File: config.mk
export PLATFORM = asap7
export DESIGN_NAME = serial_adder
export DESIGN_NICKNAME = d
export VERILOG_FILES = /design/src/rtl/serial_adder_pkg.sv /design/src/rtl/fulladder.sv /design/src/rtl/serial_adder.sv
export SDC_FILE = /design/constraint.sdc
export NUM_CORES = 1
export LEC_CHECK = 0
export BUFFER_PORTS_ARGS = -buffer_cell BUFx2_ASAP7_75t_R
export CAP_MARGIN = 20
export CORE_MARGIN = 2
export CORE_UTILIZATION = 45
export CORNER = BC
export DETAILED_ROUTE_END_ITERATION = 12
export PLACE_DENSITY = 0.66
export SLEW_MARGIN = 20
export SYNTH_ARGS = -nofsm -noshare
export SYNTH_HDL_FRONTEND = slang
export SYNTH_SLANG_ARGS = --single-unit
File: constraint.sdc
# times in ps, capacitances in fF
create_clock -name clk -period 369 [get_ports clk]
set_input_delay 18.45 -clock clk [delete_from_list [all_inputs] [get_ports clk]]
set_output_delay 18.45 -clock clk [all_outputs]
set_load 2 [all_outputs]
File: src/rtl/serial_adder_pkg.sv
// Shared types, limits and helpers for the bit-serial adder.
package serial_adder_pkg;

  // Sequencer states; 2-bit encoding.
  typedef enum logic [1:0] {
    IDLE = 2'd0,
    RUN  = 2'd1,
    DONE = 2'd2
  } state_e;

  // Largest supported operand width.
  localparam int unsigned MAX_WIDTH = 32'd32;

  // Bit counter width: enough to count 0..width-1, never narrower than 1 bit.
  function automatic int unsigned cnt_width_f(input int unsigned width);
    if (width <= 32'd1) begin
      return 32'd1;
    end else begin
      return $clog2(width);
    end
  endfunction

endpackage

File: src/rtl/fulladder.sv
// The team's existing 1-bit combinational full-adder cell, carried in this
// slice so the serial adder builds stand-alone.
module fulladder (
  input  logic a,
  input  logic b,
  input  logic cin,
  output logic s,
  output logic cout
);

  assign s    = a ^ b ^ cin;
  assign cout = (a & b) | (cin & (a ^ b));

endmodule

File: src/rtl/serial_adder.sv
// Bit-serial adder: loads two operands and a carry-in, feeds the full-adder
// cell one bit pair per clock (LSB first), and returns {cout, sum} with a
// one-cycle done pulse.
module serial_adder
  import serial_adder_pkg::*;
#(
  parameter int unsigned WIDTH = 8
) (
  input  logic             clk,
  input  logic             rst,
  input  logic             start,
  input  logic [WIDTH-1:0] a,
  input  logic [WIDTH-1:0] b,
  input  logic             cin,
  output logic             busy,
  output logic             done,
  output logic [WIDTH-1:0] sum,
  output logic             cout
);

  localparam int unsigned    CW       = cnt_width_f(WIDTH);
  localparam logic [CW-1:0]  LAST_CNT = CW'(WIDTH - 32'd1);

  state_e           state_q, state_d;
  logic [WIDTH-1:0] a_sr_q, a_sr_d;
  logic [WIDTH-1:0] b_sr_q, b_sr_d;
  logic             c_q, c_d;
  logic [CW-1:0]    cnt_q, cnt_d;
  logic [WIDTH-1:0] acc_q, acc_d;
  logic [WIDTH-1:0] sum_q, sum_d;
  logic             cout_q, cout_d;

  logic             fa_s;
  logic             fa_cout;
  logic [WIDTH-1:0] acc_shift_s;

  // Per-bit sum and carry come from the shared full-adder cell.
  fulladder u_fa (
    .a   (a_sr_q[0]),
    .b   (b_sr_q[0]),
    .cin (c_q),
    .s   (fa_s),
    .cout(fa_cout)
  );

  // New sum bit enters at the MSB; a 1-bit accumulator is just the sum bit.
  generate
    if (WIDTH == 1) begin : g_acc_w1
      assign acc_shift_s = fa_s;
    end else begin : g_acc_wn
      assign acc_shift_s = {fa_s, acc_q[WIDTH-1:1]};
    end
  endgenerate

  // Next-state, datapath and result update; loads happen from IDLE or DONE.
  always_comb begin
    state_d = state_q;
    a_sr_d  = a_sr_q;
    b_sr_d  = b_sr_q;
    c_d     = c_q;
    cnt_d   = cnt_q;
    acc_d   = acc_q;
    sum_d   = sum_q;
    cout_d  = cout_q;

    case (state_q)
      IDLE, DONE: begin
        if (start) begin
          a_sr_d  = a;
          b_sr_d  = b;
          c_d     = cin;
          cnt_d   = '0;
          state_d = RUN;
        end else begin
          state_d = IDLE;
        end
      end
      RUN: begin
        acc_d  = acc_shift_s;
        a_sr_d = a_sr_q >> 1'b1;
        b_sr_d = b_sr_q >> 1'b1;
        c_d    = fa_cout;
        cnt_d  = cnt_q + CW'(1);
        if (cnt_q == LAST_CNT) begin
          sum_d   = acc_shift_s;
          cout_d  = fa_cout;
          state_d = DONE;
        end else begin
          state_d = RUN;
        end
      end
      default: begin
        state_d = IDLE;
      end
    endcase
  end

  // State and datapath registers; synchronous reset clears everything.
  always_ff @(posedge clk) begin
    if (rst) begin
      state_q <= IDLE;
      a_sr_q  <= '0;
      b_sr_q  <= '0;
      c_q     <= 1'b0;
      cnt_q   <= '0;
      acc_q   <= '0;
      sum_q   <= '0;
      cout_q  <= 1'b0;
    end else begin
      state_q <= state_d;
      a_sr_q  <= a_sr_d;
      b_sr_q  <= b_sr_d;
      c_q     <= c_d;
      cnt_q   <= cnt_d;
      acc_q   <= acc_d;
      sum_q   <= sum_d;
      cout_q  <= cout_d;
    end
  end

  assign busy = (state_q == RUN);
  assign done = (state_q == DONE);
  assign sum  = sum_q;
  assign cout = cout_q;

endmodule
==> impl_metrics.env, run 1 <==
export IMPL_finalSetupViolCount=0
export IMPL_fin_area_um2=29.6
export IMPL_grt_pass1_wl_um=788
export IMPL_path_clk_slew_ps=28
export IMPL_rsz0062_at_grt="no"
export IMPL_fp_dieH_um=11.6
export IMPL_power_leakage_nw=16.8
export IMPL_required_ps=351
export IMPL_skew_ps=3.69
export IMPL_drive_gt1_frac=0.392
export IMPL_hold_viol_final=0
export IMPL_yosysSeqAreaShare=0.424
export IMPL_cts_sinks=38
export IMPL_critPathMostFrequentCell="INVx1"
export IMPL_vias_per_cell=6.88
export IMPL_holdBufCountCts=0
export IMPL_num_rows=27
export IMPL_first_iter_violations=75
export IMPL_path_buf_inv=4
export IMPL_crit_type="register to primary output"
export IMPL_p_per_area_nw_per_um2=11800
export IMPL_syn_nets=209
export IMPL_slew_violations=0
export IMPL_synthCells=188
export IMPL_syn2layout_area_growth_pct=13.2
export IMPL_peakVddDrop_uv=3070
export IMPL_synth_cell_types=24
export IMPL_critical_path_startpoint_type="register"
export IMPL_cp_cell_sequence="BUFx3 -> INVx1 -> NAND2x2 -> INVx1 -> BUFx2"
export IMPL_grt_overflow=0
export IMPL_relSlewSlack=0.541
export IMPL_cts_resized=0
export IMPL_grt_max_degree=30
export IMPL_status="finished clean"
export IMPL_async_reset_ff_frac=0
export IMPL_start_util=0.475
export IMPL_via_count=1809
export IMPL_max_freq_mhz=3680
export IMPL_htreeDepth=2
export IMPL_synth_top_cell_area_share=0.424
export IMPL_critPathMaxFanout=29
export IMPL_endpoint_kind="primary output"
export IMPL_dp_hpwl_um=326
export IMPL_gp_congestion=0.560
export IMPL_min_period_ps=272
export IMPL_tns_ps=0
export IMPL_ys_top_cells_by_area="DFFHQNx1, OA211x2, OA21x2"
export IMPL_cts_made_buffers=5
export IMPL_cap_violations=0
export IMPL_critPathMaxStageDelay_ps=66
export IMPL_ant_nets=0
export IMPL_synth_ff_type="DFFHQNx1"
export IMPL_synth_avg_cell_area_um2=0.139
export IMPL_cp_top_family="buffers and inverters"
export IMPL_coreArea_um2=55.1
export IMPL_worst_pin_slew_ps=147
export IMPL_holdWs_ps=3.41
export IMPL_tritoncts="built"
export IMPL_min_path_type="input port to register"
export IMPL_yosysWarnings=1
export IMPL_synth_cells_most_frequent="DFFHQNx1, INVx1, OA211x2, OA21x2, AO32x1"
export IMPL_total_power_uw=349
export IMPL_drc=0
export IMPL_die_width_um=11.6
export IMPL_grt_pass1_vias=1624
export IMPL_io_buffers=30
export IMPL_wl_um=489
export IMPL_die_area_um2=135
export IMPL_cts_root_buf="BUFx2"
export IMPL_arrival_ps=253
export IMPL_synth_area_um2=26.2
export IMPL_cts_buffer_depth=2
export IMPL_ios=31
export IMPL_rrSetupSlack_ps=155
export IMPL_placed_area_um2=28.4
export IMPL_clk_latency_ps=39
export IMPL_cts_setup_buffers=0
export IMPL_post_synth_top_count_cell="DFFHQNx1"
export IMPL_nNetsFinal=229
export IMPL_post_drt_wl_per_cell_um=1.86
export IMPL_yosys_area_top_type="DFFHQNx1"
export IMPL_n_antenna_cell=0
export IMPL_ys_ff_latch=38
export IMPL_first_pass_iters=4
export IMPL_final_period_utilization=0.736
export IMPL_grt_use_total=0.0437
export IMPL_cp_slowest_cell="INVx1"
power breakdown:
| part | leakage [nW] | switching [mW] | internal [mW] |
|---|---|---|---|
| Clock | 0.989 | 0.0541 | 0.0790 |
| Combinational | 9.65 | 0.0243 | 0.0222 |
| Sequential | 6.20 | 0.00384 | 0.165 |
| Total | 16.8 | 0.0823 | 0.267 |
flip-flops by register name (all words and copies together) (netlist names):
register and flops:
c_q 1, cnt_q 3, a_sr_q 8, cout 1
state_q 2, b_sr_q 8, acc_q 7, sum 8
layer usage:
layer / vias to the layer above / wire length, um / track usage
M1: 721 / - / -
M6: 0 / 0 / 0
M7: - / 0 / 0
M4: 20 / 44 / 0.0211
M2: 955 / 213 / 0.106
M3: 113 / 208 / 0.0705
M5: 0 / 22 / 0.0178
layout by cell type, fill, tap and decap left out:
cell / n
DFFHQNx1: 38
BUFx2: 35
INVx1: 33
OA211x2: 19
OA21x2: 19
AO32x1: 15
AND3x1: 10
AOI211x1: 9
AOI221x1: 7
AND4x1: 4
AND2x2: 2
AOI21x1: 2
AO21x1: 2
BUFx3: 2
NAND2x2: 1
OR5x1: 1
NOR3x1: 1
NAND2x1: 1
OR3x1: 1
OR4x1: 1
OA31x2: 1
NOR2x1: 1
FAx1: 1
BUFx12: 1
BUFx4f: 1
BUFx24: 1
worst paths after layout:
path	start	endpoint	depth (start not counted)
hold reg to reg	acc_q[2]	acc_q[2]	1
hold / removal	a[7]	a_sr_q[7]	3
setup reg to reg	state_q[0]	acc_q[2]	4
setup / recovery	state_q[0]	busy	5
logic make-up (layout without fill, tap and decap cells):
| kind of cell | after synthesis | count (layout) | synth area share |
|---|---|---|---|
| flops | 38 | 38 | 0.424 |
| compound gates | 74 | 74 | 0.365 |
| simple gates | 23 | 23 | 0.0858 |
| buf+inv | 52 | 73 | 0.118 |
| fa+ha+maj | 1 | 1 | 0.00780 |
cell type report:
cell class                      instances  area [um^2]
Clock buffer                            8         1.15
Fill cell                             294         25.5
Tap cell                               54         1.57
Multi-Input combinational cell         98         12.0
Sequential cell                        38         11.1
Inverter                               33         1.44
Timing Repair Buffer                   32         2.36
per-stage QoR:
step	instances	setup WS [ps]	util
2_1_floorplan	188	229	-
3_3_place_gp	255	149	0.516
3_5_place_dp	255	147	0.516
4_1_cts	263	99.7	0.537
5_1_grt	263	87.2	0.537
6_report	263	97.4	0.537
worst min-delay path: stages:
cell and delay (ps):
BUFx2 10, AND3x1 11, OA21x2 16
No activity file was read; power rests on OpenSTA's default activity.
==> inputs of run 2 (changes only) <==
--- a/config.mk
+++ b/config.mk
@@ -5,6 +5,7 @@
 export SDC_FILE = /design/constraint.sdc
 export NUM_CORES = 1
 export LEC_CHECK = 0
+export ABC_AREA = 1
 export BUFFER_PORTS_ARGS = -buffer_cell BUFx2_ASAP7_75t_R
 export CAP_MARGIN = 20
 export CORE_MARGIN = 2
==> constraint.sdc (replaced) <==
# times in ps, capacitances in fF
create_clock -name clk -period 260 [get_ports clk]
set_input_delay 13 -clock clk [delete_from_list [all_inputs] [get_ports clk]]
set_output_delay 13 -clock clk [all_outputs]
set_load 2 [all_outputs]
==> impl_metrics.env, run 2 <==
export IMPL_synth_avg_cell_area_um2=0.129
export IMPL_layout_commonest_cell="BUFx2"
export IMPL_power_leakage_nw=18.6
export IMPL_drc=0
export IMPL_required_ps=247
export IMPL_syn_nets=229
export IMPL_finalSetupViolCount=0
export IMPL_cap_violations=0
export IMPL_min_path_type="input port to register"
export IMPL_p_sw_uw=129
export IMPL_grt_overflow=0
export IMPL_yosys_area_top_type="DFFHQNx1"
export IMPL_async_reset_ff_frac=0
export IMPL_post_drt_wl_per_cell_um=1.31
export IMPL_num_rows=28
export IMPL_drive_gt1_frac=0.291
export IMPL_status="finished clean"
export IMPL_wl_m4_um=40
export IMPL_reg2reg_depth=4
export IMPL_max_freq_mhz=5030
export IMPL_hold_path_endpoint="a_sr_q[1]"
export IMPL_start_util=0.463
export IMPL_cts_sinks=38
export IMPL_n_antenna_cell=0
export IMPL_p_int_uw=307
export IMPL_cts_made_buffers=5
export IMPL_placed_area_um2=29.6
export IMPL_endpoint_kind="primary output"
export IMPL_arrival_ps=186
export IMPL_first_pass_iters=3
export IMPL_tns_ps=0
export IMPL_ant_nets=0
export IMPL_synth_area_um2=26.8
export IMPL_fp_dieH_um=11.7
export IMPL_ys_top_cells_by_area="DFFHQNx1, NAND2x1, AOI21x1"
export IMPL_p_per_area_nw_per_um2=13400
export IMPL_comb_power_share=0.211
export IMPL_clk_latency_ps=38
export IMPL_peakVddDrop_uv=2860
export IMPL_min_period_ps=199
export IMPL_seqPwrFrac=0.553
export IMPL_p_clk_frac=0.236
export IMPL_io_buffers=30
export IMPL_path_clk_slew_ps=23
export IMPL_cts_root_buf="BUFx2"
export IMPL_cts_resized=0
export IMPL_coreArea_um2=58.0
export IMPL_syn2layout_area_growth_pct=21.5
export IMPL_synth_ff_type="DFFHQNx1"
export IMPL_ios=31
export IMPL_nNetsFinal=290
export IMPL_min_path_cells=2
export IMPL_vias_per_cell=5.39
export IMPL_die_width_um=11.7
export IMPL_grt_pass1_wl_um=729
export IMPL_rsz0062_at_grt="no"
export IMPL_via_count=1746
export IMPL_yosysSeqAreaShare=0.413
export IMPL_skew_ps=2.73
export IMPL_grt_max_degree=28
export IMPL_fillers=319
export IMPL_r2r_start="state_q[0]"
export IMPL_grt_pass1_vias=1605
export IMPL_synth_cells_most_frequent="DFFHQNx1, NAND2x1, INVx1"
export IMPL_worst_pin_slew_ps=102
export IMPL_dp_hpwl_um=297
export IMPL_yosysWarnings=1
export IMPL_mostFrequentLayoutCells="BUFx2, NAND2x1, DFFHQNx1"
export IMPL_crit_type="register to primary output"
export IMPL_ys_ff_latch=38
export IMPL_synth_cell_types=20
export IMPL_synthCells=208
export IMPL_fin_area_um2=32.6
export IMPL_grt_use_total=0.0406
export IMPL_rrSetupSlack_ps=65
export IMPL_tritoncts="built"
export IMPL_place_ws_ps=60.5
export IMPL_timing_final_ws_setup_ps=61.1
export IMPL_cts_buffer_depth=2
export IMPL_wl_m2_um=173
export IMPL_relSlewSlack=0.681
export IMPL_hold_viol_final=0
export IMPL_die_area_um2=137
export IMPL_synth_top_cell_area_share=0.413
export IMPL_final_period_utilization=0.765
export IMPL_slew_violations=0
export IMPL_rr_endpoint="a_sr_q[2]"
export IMPL_critPathMaxFanout=27
export IMPL_wl_um=424
export IMPL_htreeDepth=2
export IMPL_critical_path_startpoint_type="register"
export IMPL_switching_share=0.297
export IMPL_gp_congestion=0.515
export IMPL_m3_length_um=191
export IMPL_first_iter_violations=46
export IMPL_min_from="rst"
==> run 2: what timing repair did <==
action,in CTS,in global routing
setup buffers,0,0
hold buffers,34,0
endpoints found under the hold margin,17,0
==> run 2: worst max-delay path, cell delays in order, from the launching register on <==
cell      delay [ps]
DFFHQNx1          49
INVx2             12
NOR2x2            10
BUFx3             40
BUFx2             29
==> run 2: per-layer routing <==
layer | global-route usage | vias up | part of all wire
M7 | 0 | - | 0
M6 | 0 | 0 | 0
M5 | 0.0144 | 0 | 0.045
M4 | 0.0254 | 21 | 0.094
M3 | 0.0762 | 54 | 0.45
M2 | 0.0830 | 902 | 0.41
M1 | - | 769 | -
==> run 2: cells by family after synthesis <==
logic type / share of synthesized area
flip-flops: 0.413
AO/OA/AOI/OAI: 0.231
adder cells (fa/ha/maj): 0.00761
buffers and inverters: 0.104
AND/OR/NAND/NOR: 0.244
==> run 2: final cells by class <==
| cell class | instances | area (um^2) | area share |
|---|---|---|---|
| well taps | 56 | 1.63 | 0.0501 |
| multi-input cells | 122 | 12.9 | 0.397 |
| clock buffers | 6 | 0.481 | 0.0148 |
| flip-flops and latches | 38 | 11.1 | 0.340 |
| inverters | 36 | 1.60 | 0.0492 |
| repair buffers | 66 | 4.84 | 0.149 |
==> run 2: power groups by stage <==
stage / clock [mW] / combinational (mW) / sequential [mW]
after floorplan: 0 / 0.0744 / 0.249
after global placement: 0 / 0.0811 / 0.250
after detailed placement: 0 / 0.0812 / 0.250
after CTS: 0.106 / 0.0923 / 0.241
after global routing: 0.113 / 0.0968 / 0.242
final: 0.103 / 0.0918 / 0.241
==> run 2: worst max path at each step <==
| stage | startpoint | to | depth (start not counted) |
|---|---|---|---|
| after floorplan | cnt_q[0] | cnt_q[2] | 5 |
| after global placement | state_q[0] | a_sr_q[6] | 4 |
| after detailed placement | state_q[0] | b_sr_q[4] | 4 |
| after CTS | state_q[1] | busy | 4 |
| after global routing | state_q[1] | busy | 4 |
| final | state_q[1] | busy | 4 |
==> run 2: metrics by stage <==
stage | util | hold WS [ps] | instances | power [mW]
after floorplan | - | 16.7 | 208 | 0.324
after global placement | 0.511 | 30.1 | 284 | 0.331
after detailed placement | 0.511 | 30.0 | 284 | 0.331
after CTS | 0.562 | 9.40 | 324 | 0.439
after global routing | 0.562 | 9.15 | 324 | 0.451
final | 0.562 | 9.16 | 324 | 0.436
==> inputs of run 3 (changes only) <==
==> constraint.sdc (replaced) <==
# times in ps, capacitances in fF
create_clock -name clk -period 210 [get_ports clk]
set_input_delay 10.5 -clock clk [delete_from_list [all_inputs] [get_ports clk]]
set_output_delay 10.5 -clock clk [all_outputs]
set_load 2 [all_outputs]
==> impl_metrics.env, run 3 (synthesis results as in run 2) <==
export IMPL_status="finished clean"
export IMPL_arrival_ps=165
export IMPL_cts_made_buffers=5
export IMPL_critPathMaxFanout=13
export IMPL_cap_violations=0
export IMPL_seq_area_um2=11.1
export IMPL_grt_use_total=0.0424
export IMPL_nNetsFinal=294
export IMPL_crit_type="register to primary output"
export IMPL_drive_gt1_frac=0.307
export IMPL_min_period_ps=175
export IMPL_rr_endpoint="state_q[0]"
export IMPL_reg2reg_depth=5
export IMPL_finalSetupViolCount=0
export IMPL_cts_sinks=38
export IMPL_fillers=330
export IMPL_timing_final_ws_setup_ps=34.6
export IMPL_cts_setup_buffers=0
export IMPL_wl_um=447
export IMPL_ant_nets=0
export IMPL_cts_root_buf="BUFx2"
export IMPL_vias_per_cell=5.47
export IMPL_post_drt_wl_per_cell_um=1.35
export IMPL_relSlewSlack=0.748
export IMPL_htreeDepth=2
export IMPL_ios=31
export IMPL_grt_pass1_vias=1772
export IMPL_drc=0
export IMPL_gp_congestion=0.520
export IMPL_via_count=1806
export IMPL_rrSetupSlack_ps=57
export IMPL_power_leakage_nw=19.3
export IMPL_num_rows=28
export IMPL_tns_ps=0
export IMPL_rsz0062_at_grt="no"
export IMPL_io_buffers=30
export IMPL_path_clk_slew_ps=28
export IMPL_place_ws_ps=59.9
export IMPL_grt_overflow=0
export IMPL_dp_hpwl_um=317
export IMPL_n_antenna_cell=0
export IMPL_layout_commonest_cell="BUFx2"
export IMPL_grt_max_degree=22
export IMPL_endpoint_kind="primary output"
export IMPL_slew_violations=0
export IMPL_cts_resized=0
export IMPL_fp_dieH_um=11.7
export IMPL_total_power_uw=612
export IMPL_min_path_cells=4
export IMPL_tritoncts="built"
export IMPL_multi_input_area_um2=12.9
export IMPL_first_iter_violations=54
export IMPL_start_util=0.463
export IMPL_peakVddDrop_uv=6240
export IMPL_die_area_um2=137
export IMPL_clk_latency_ps=39
export IMPL_mostFrequentLayoutCells="BUFx2, NAND2x1, DFFHQNx1"
export IMPL_syn2layout_area_growth_pct=24.3
export IMPL_min_from="rst"
export IMPL_skew_ps=2.91
export IMPL_worst_pin_slew_ps=80.6
export IMPL_max_freq_mhz=5700
export IMPL_first_pass_iters=4
export IMPL_r2r_start="cnt_q[0]"
export IMPL_grt_pass1_wl_um=768
export IMPL_die_width_um=11.7
export IMPL_required_ps=200
export IMPL_coreArea_um2=58.0
export IMPL_p_per_area_nw_per_um2=18300
export IMPL_hold_viol_final=0
export IMPL_critical_path_startpoint_type="register"
export IMPL_final_period_utilization=0.835
export IMPL_hold_path_endpoint="cnt_q[2]"
export IMPL_min_path_type="input port to register"
export IMPL_cts_buffer_depth=2
-- run 3: changes by cell type in the layout (fill, tap and decap cells not counted), sizes merged --
cell  delta
INV      +1
BUF      +5
-- run 3: per-stage QoR --
stage | utilization | std cells | hold WS, ps | area (um^2)
6_report | 0.575 | 330 | 5.44 | 33.4
4_1_cts | 0.575 | 330 | 5.09 | 33.4
2_1_floorplan | - | 208 | 14.2 | 26.8
3_3_place_gp | 0.517 | 288 | 27.4 | 30.0
3_5_place_dp | 0.517 | 288 | 27.8 | 30.0
5_1_grt | 0.575 | 330 | 5.36 | 33.4
-- run 3: routing by layer --
metal / up-vias / global-route usage / routed length (um)
M6: 0 / 0 / 0
M2: 939 / 0.0890 / 185
M3: 68 / 0.0793 / 202
M1: 779 / - / -
M7: - / 0 / 0
M5: 0 / 0.0153 / 19
M4: 20 / 0.0239 / 39
-- run 3: where the power goes --
| part | switching, mW | total (mW) | internal, mW |
|---|---|---|---|
| Clock | 0.0973 | 0.197 | 0.0993 |
| Combinational | 0.0690 | 0.116 | 0.0470 |
| Sequential | 0.00846 | 0.299 | 0.290 |
| Total | 0.175 | 0.612 | 0.437 |
-- run 3: area by class of cell --
class                      count  share of cell area
clock inverter                 1             0.00219
multi-input combinational    122               0.388
timing repair buffer          70               0.156
clock buffer                   7              0.0249
sequential                    38               0.332
tap                           56              0.0490
inverter                      36              0.0481
-- run 3: worst max-delay path by stage --
stage	from	to	slack (ps)	cells after the start
floorplan	cnt_q[0]	cnt_q[2]	67	5
global placement	state_q[1]	sum[3]	61	6
detailed placement	state_q[1]	acc_q[1]	60	5
CTS	state_q[1]	busy	33	4
global route	state_q[1]	busy	27	4
finish	state_q[1]	busy	35	4
-- run 3: worst max-delay path, cell delays in order, from the launching register on --
cell	delay, ps
DFFHQNx1	50
INVx2	11
NOR2x2	11
BUFx3	28
BUFx2	22
-- run 3: what timing repair did --
| action | CTS | global route |
|---|---|---|
| hold endpoints to repair | 17 | 0 |
| hold buffers | 34 | 0 |
| setup endpoints to repair | 0 | 0 |
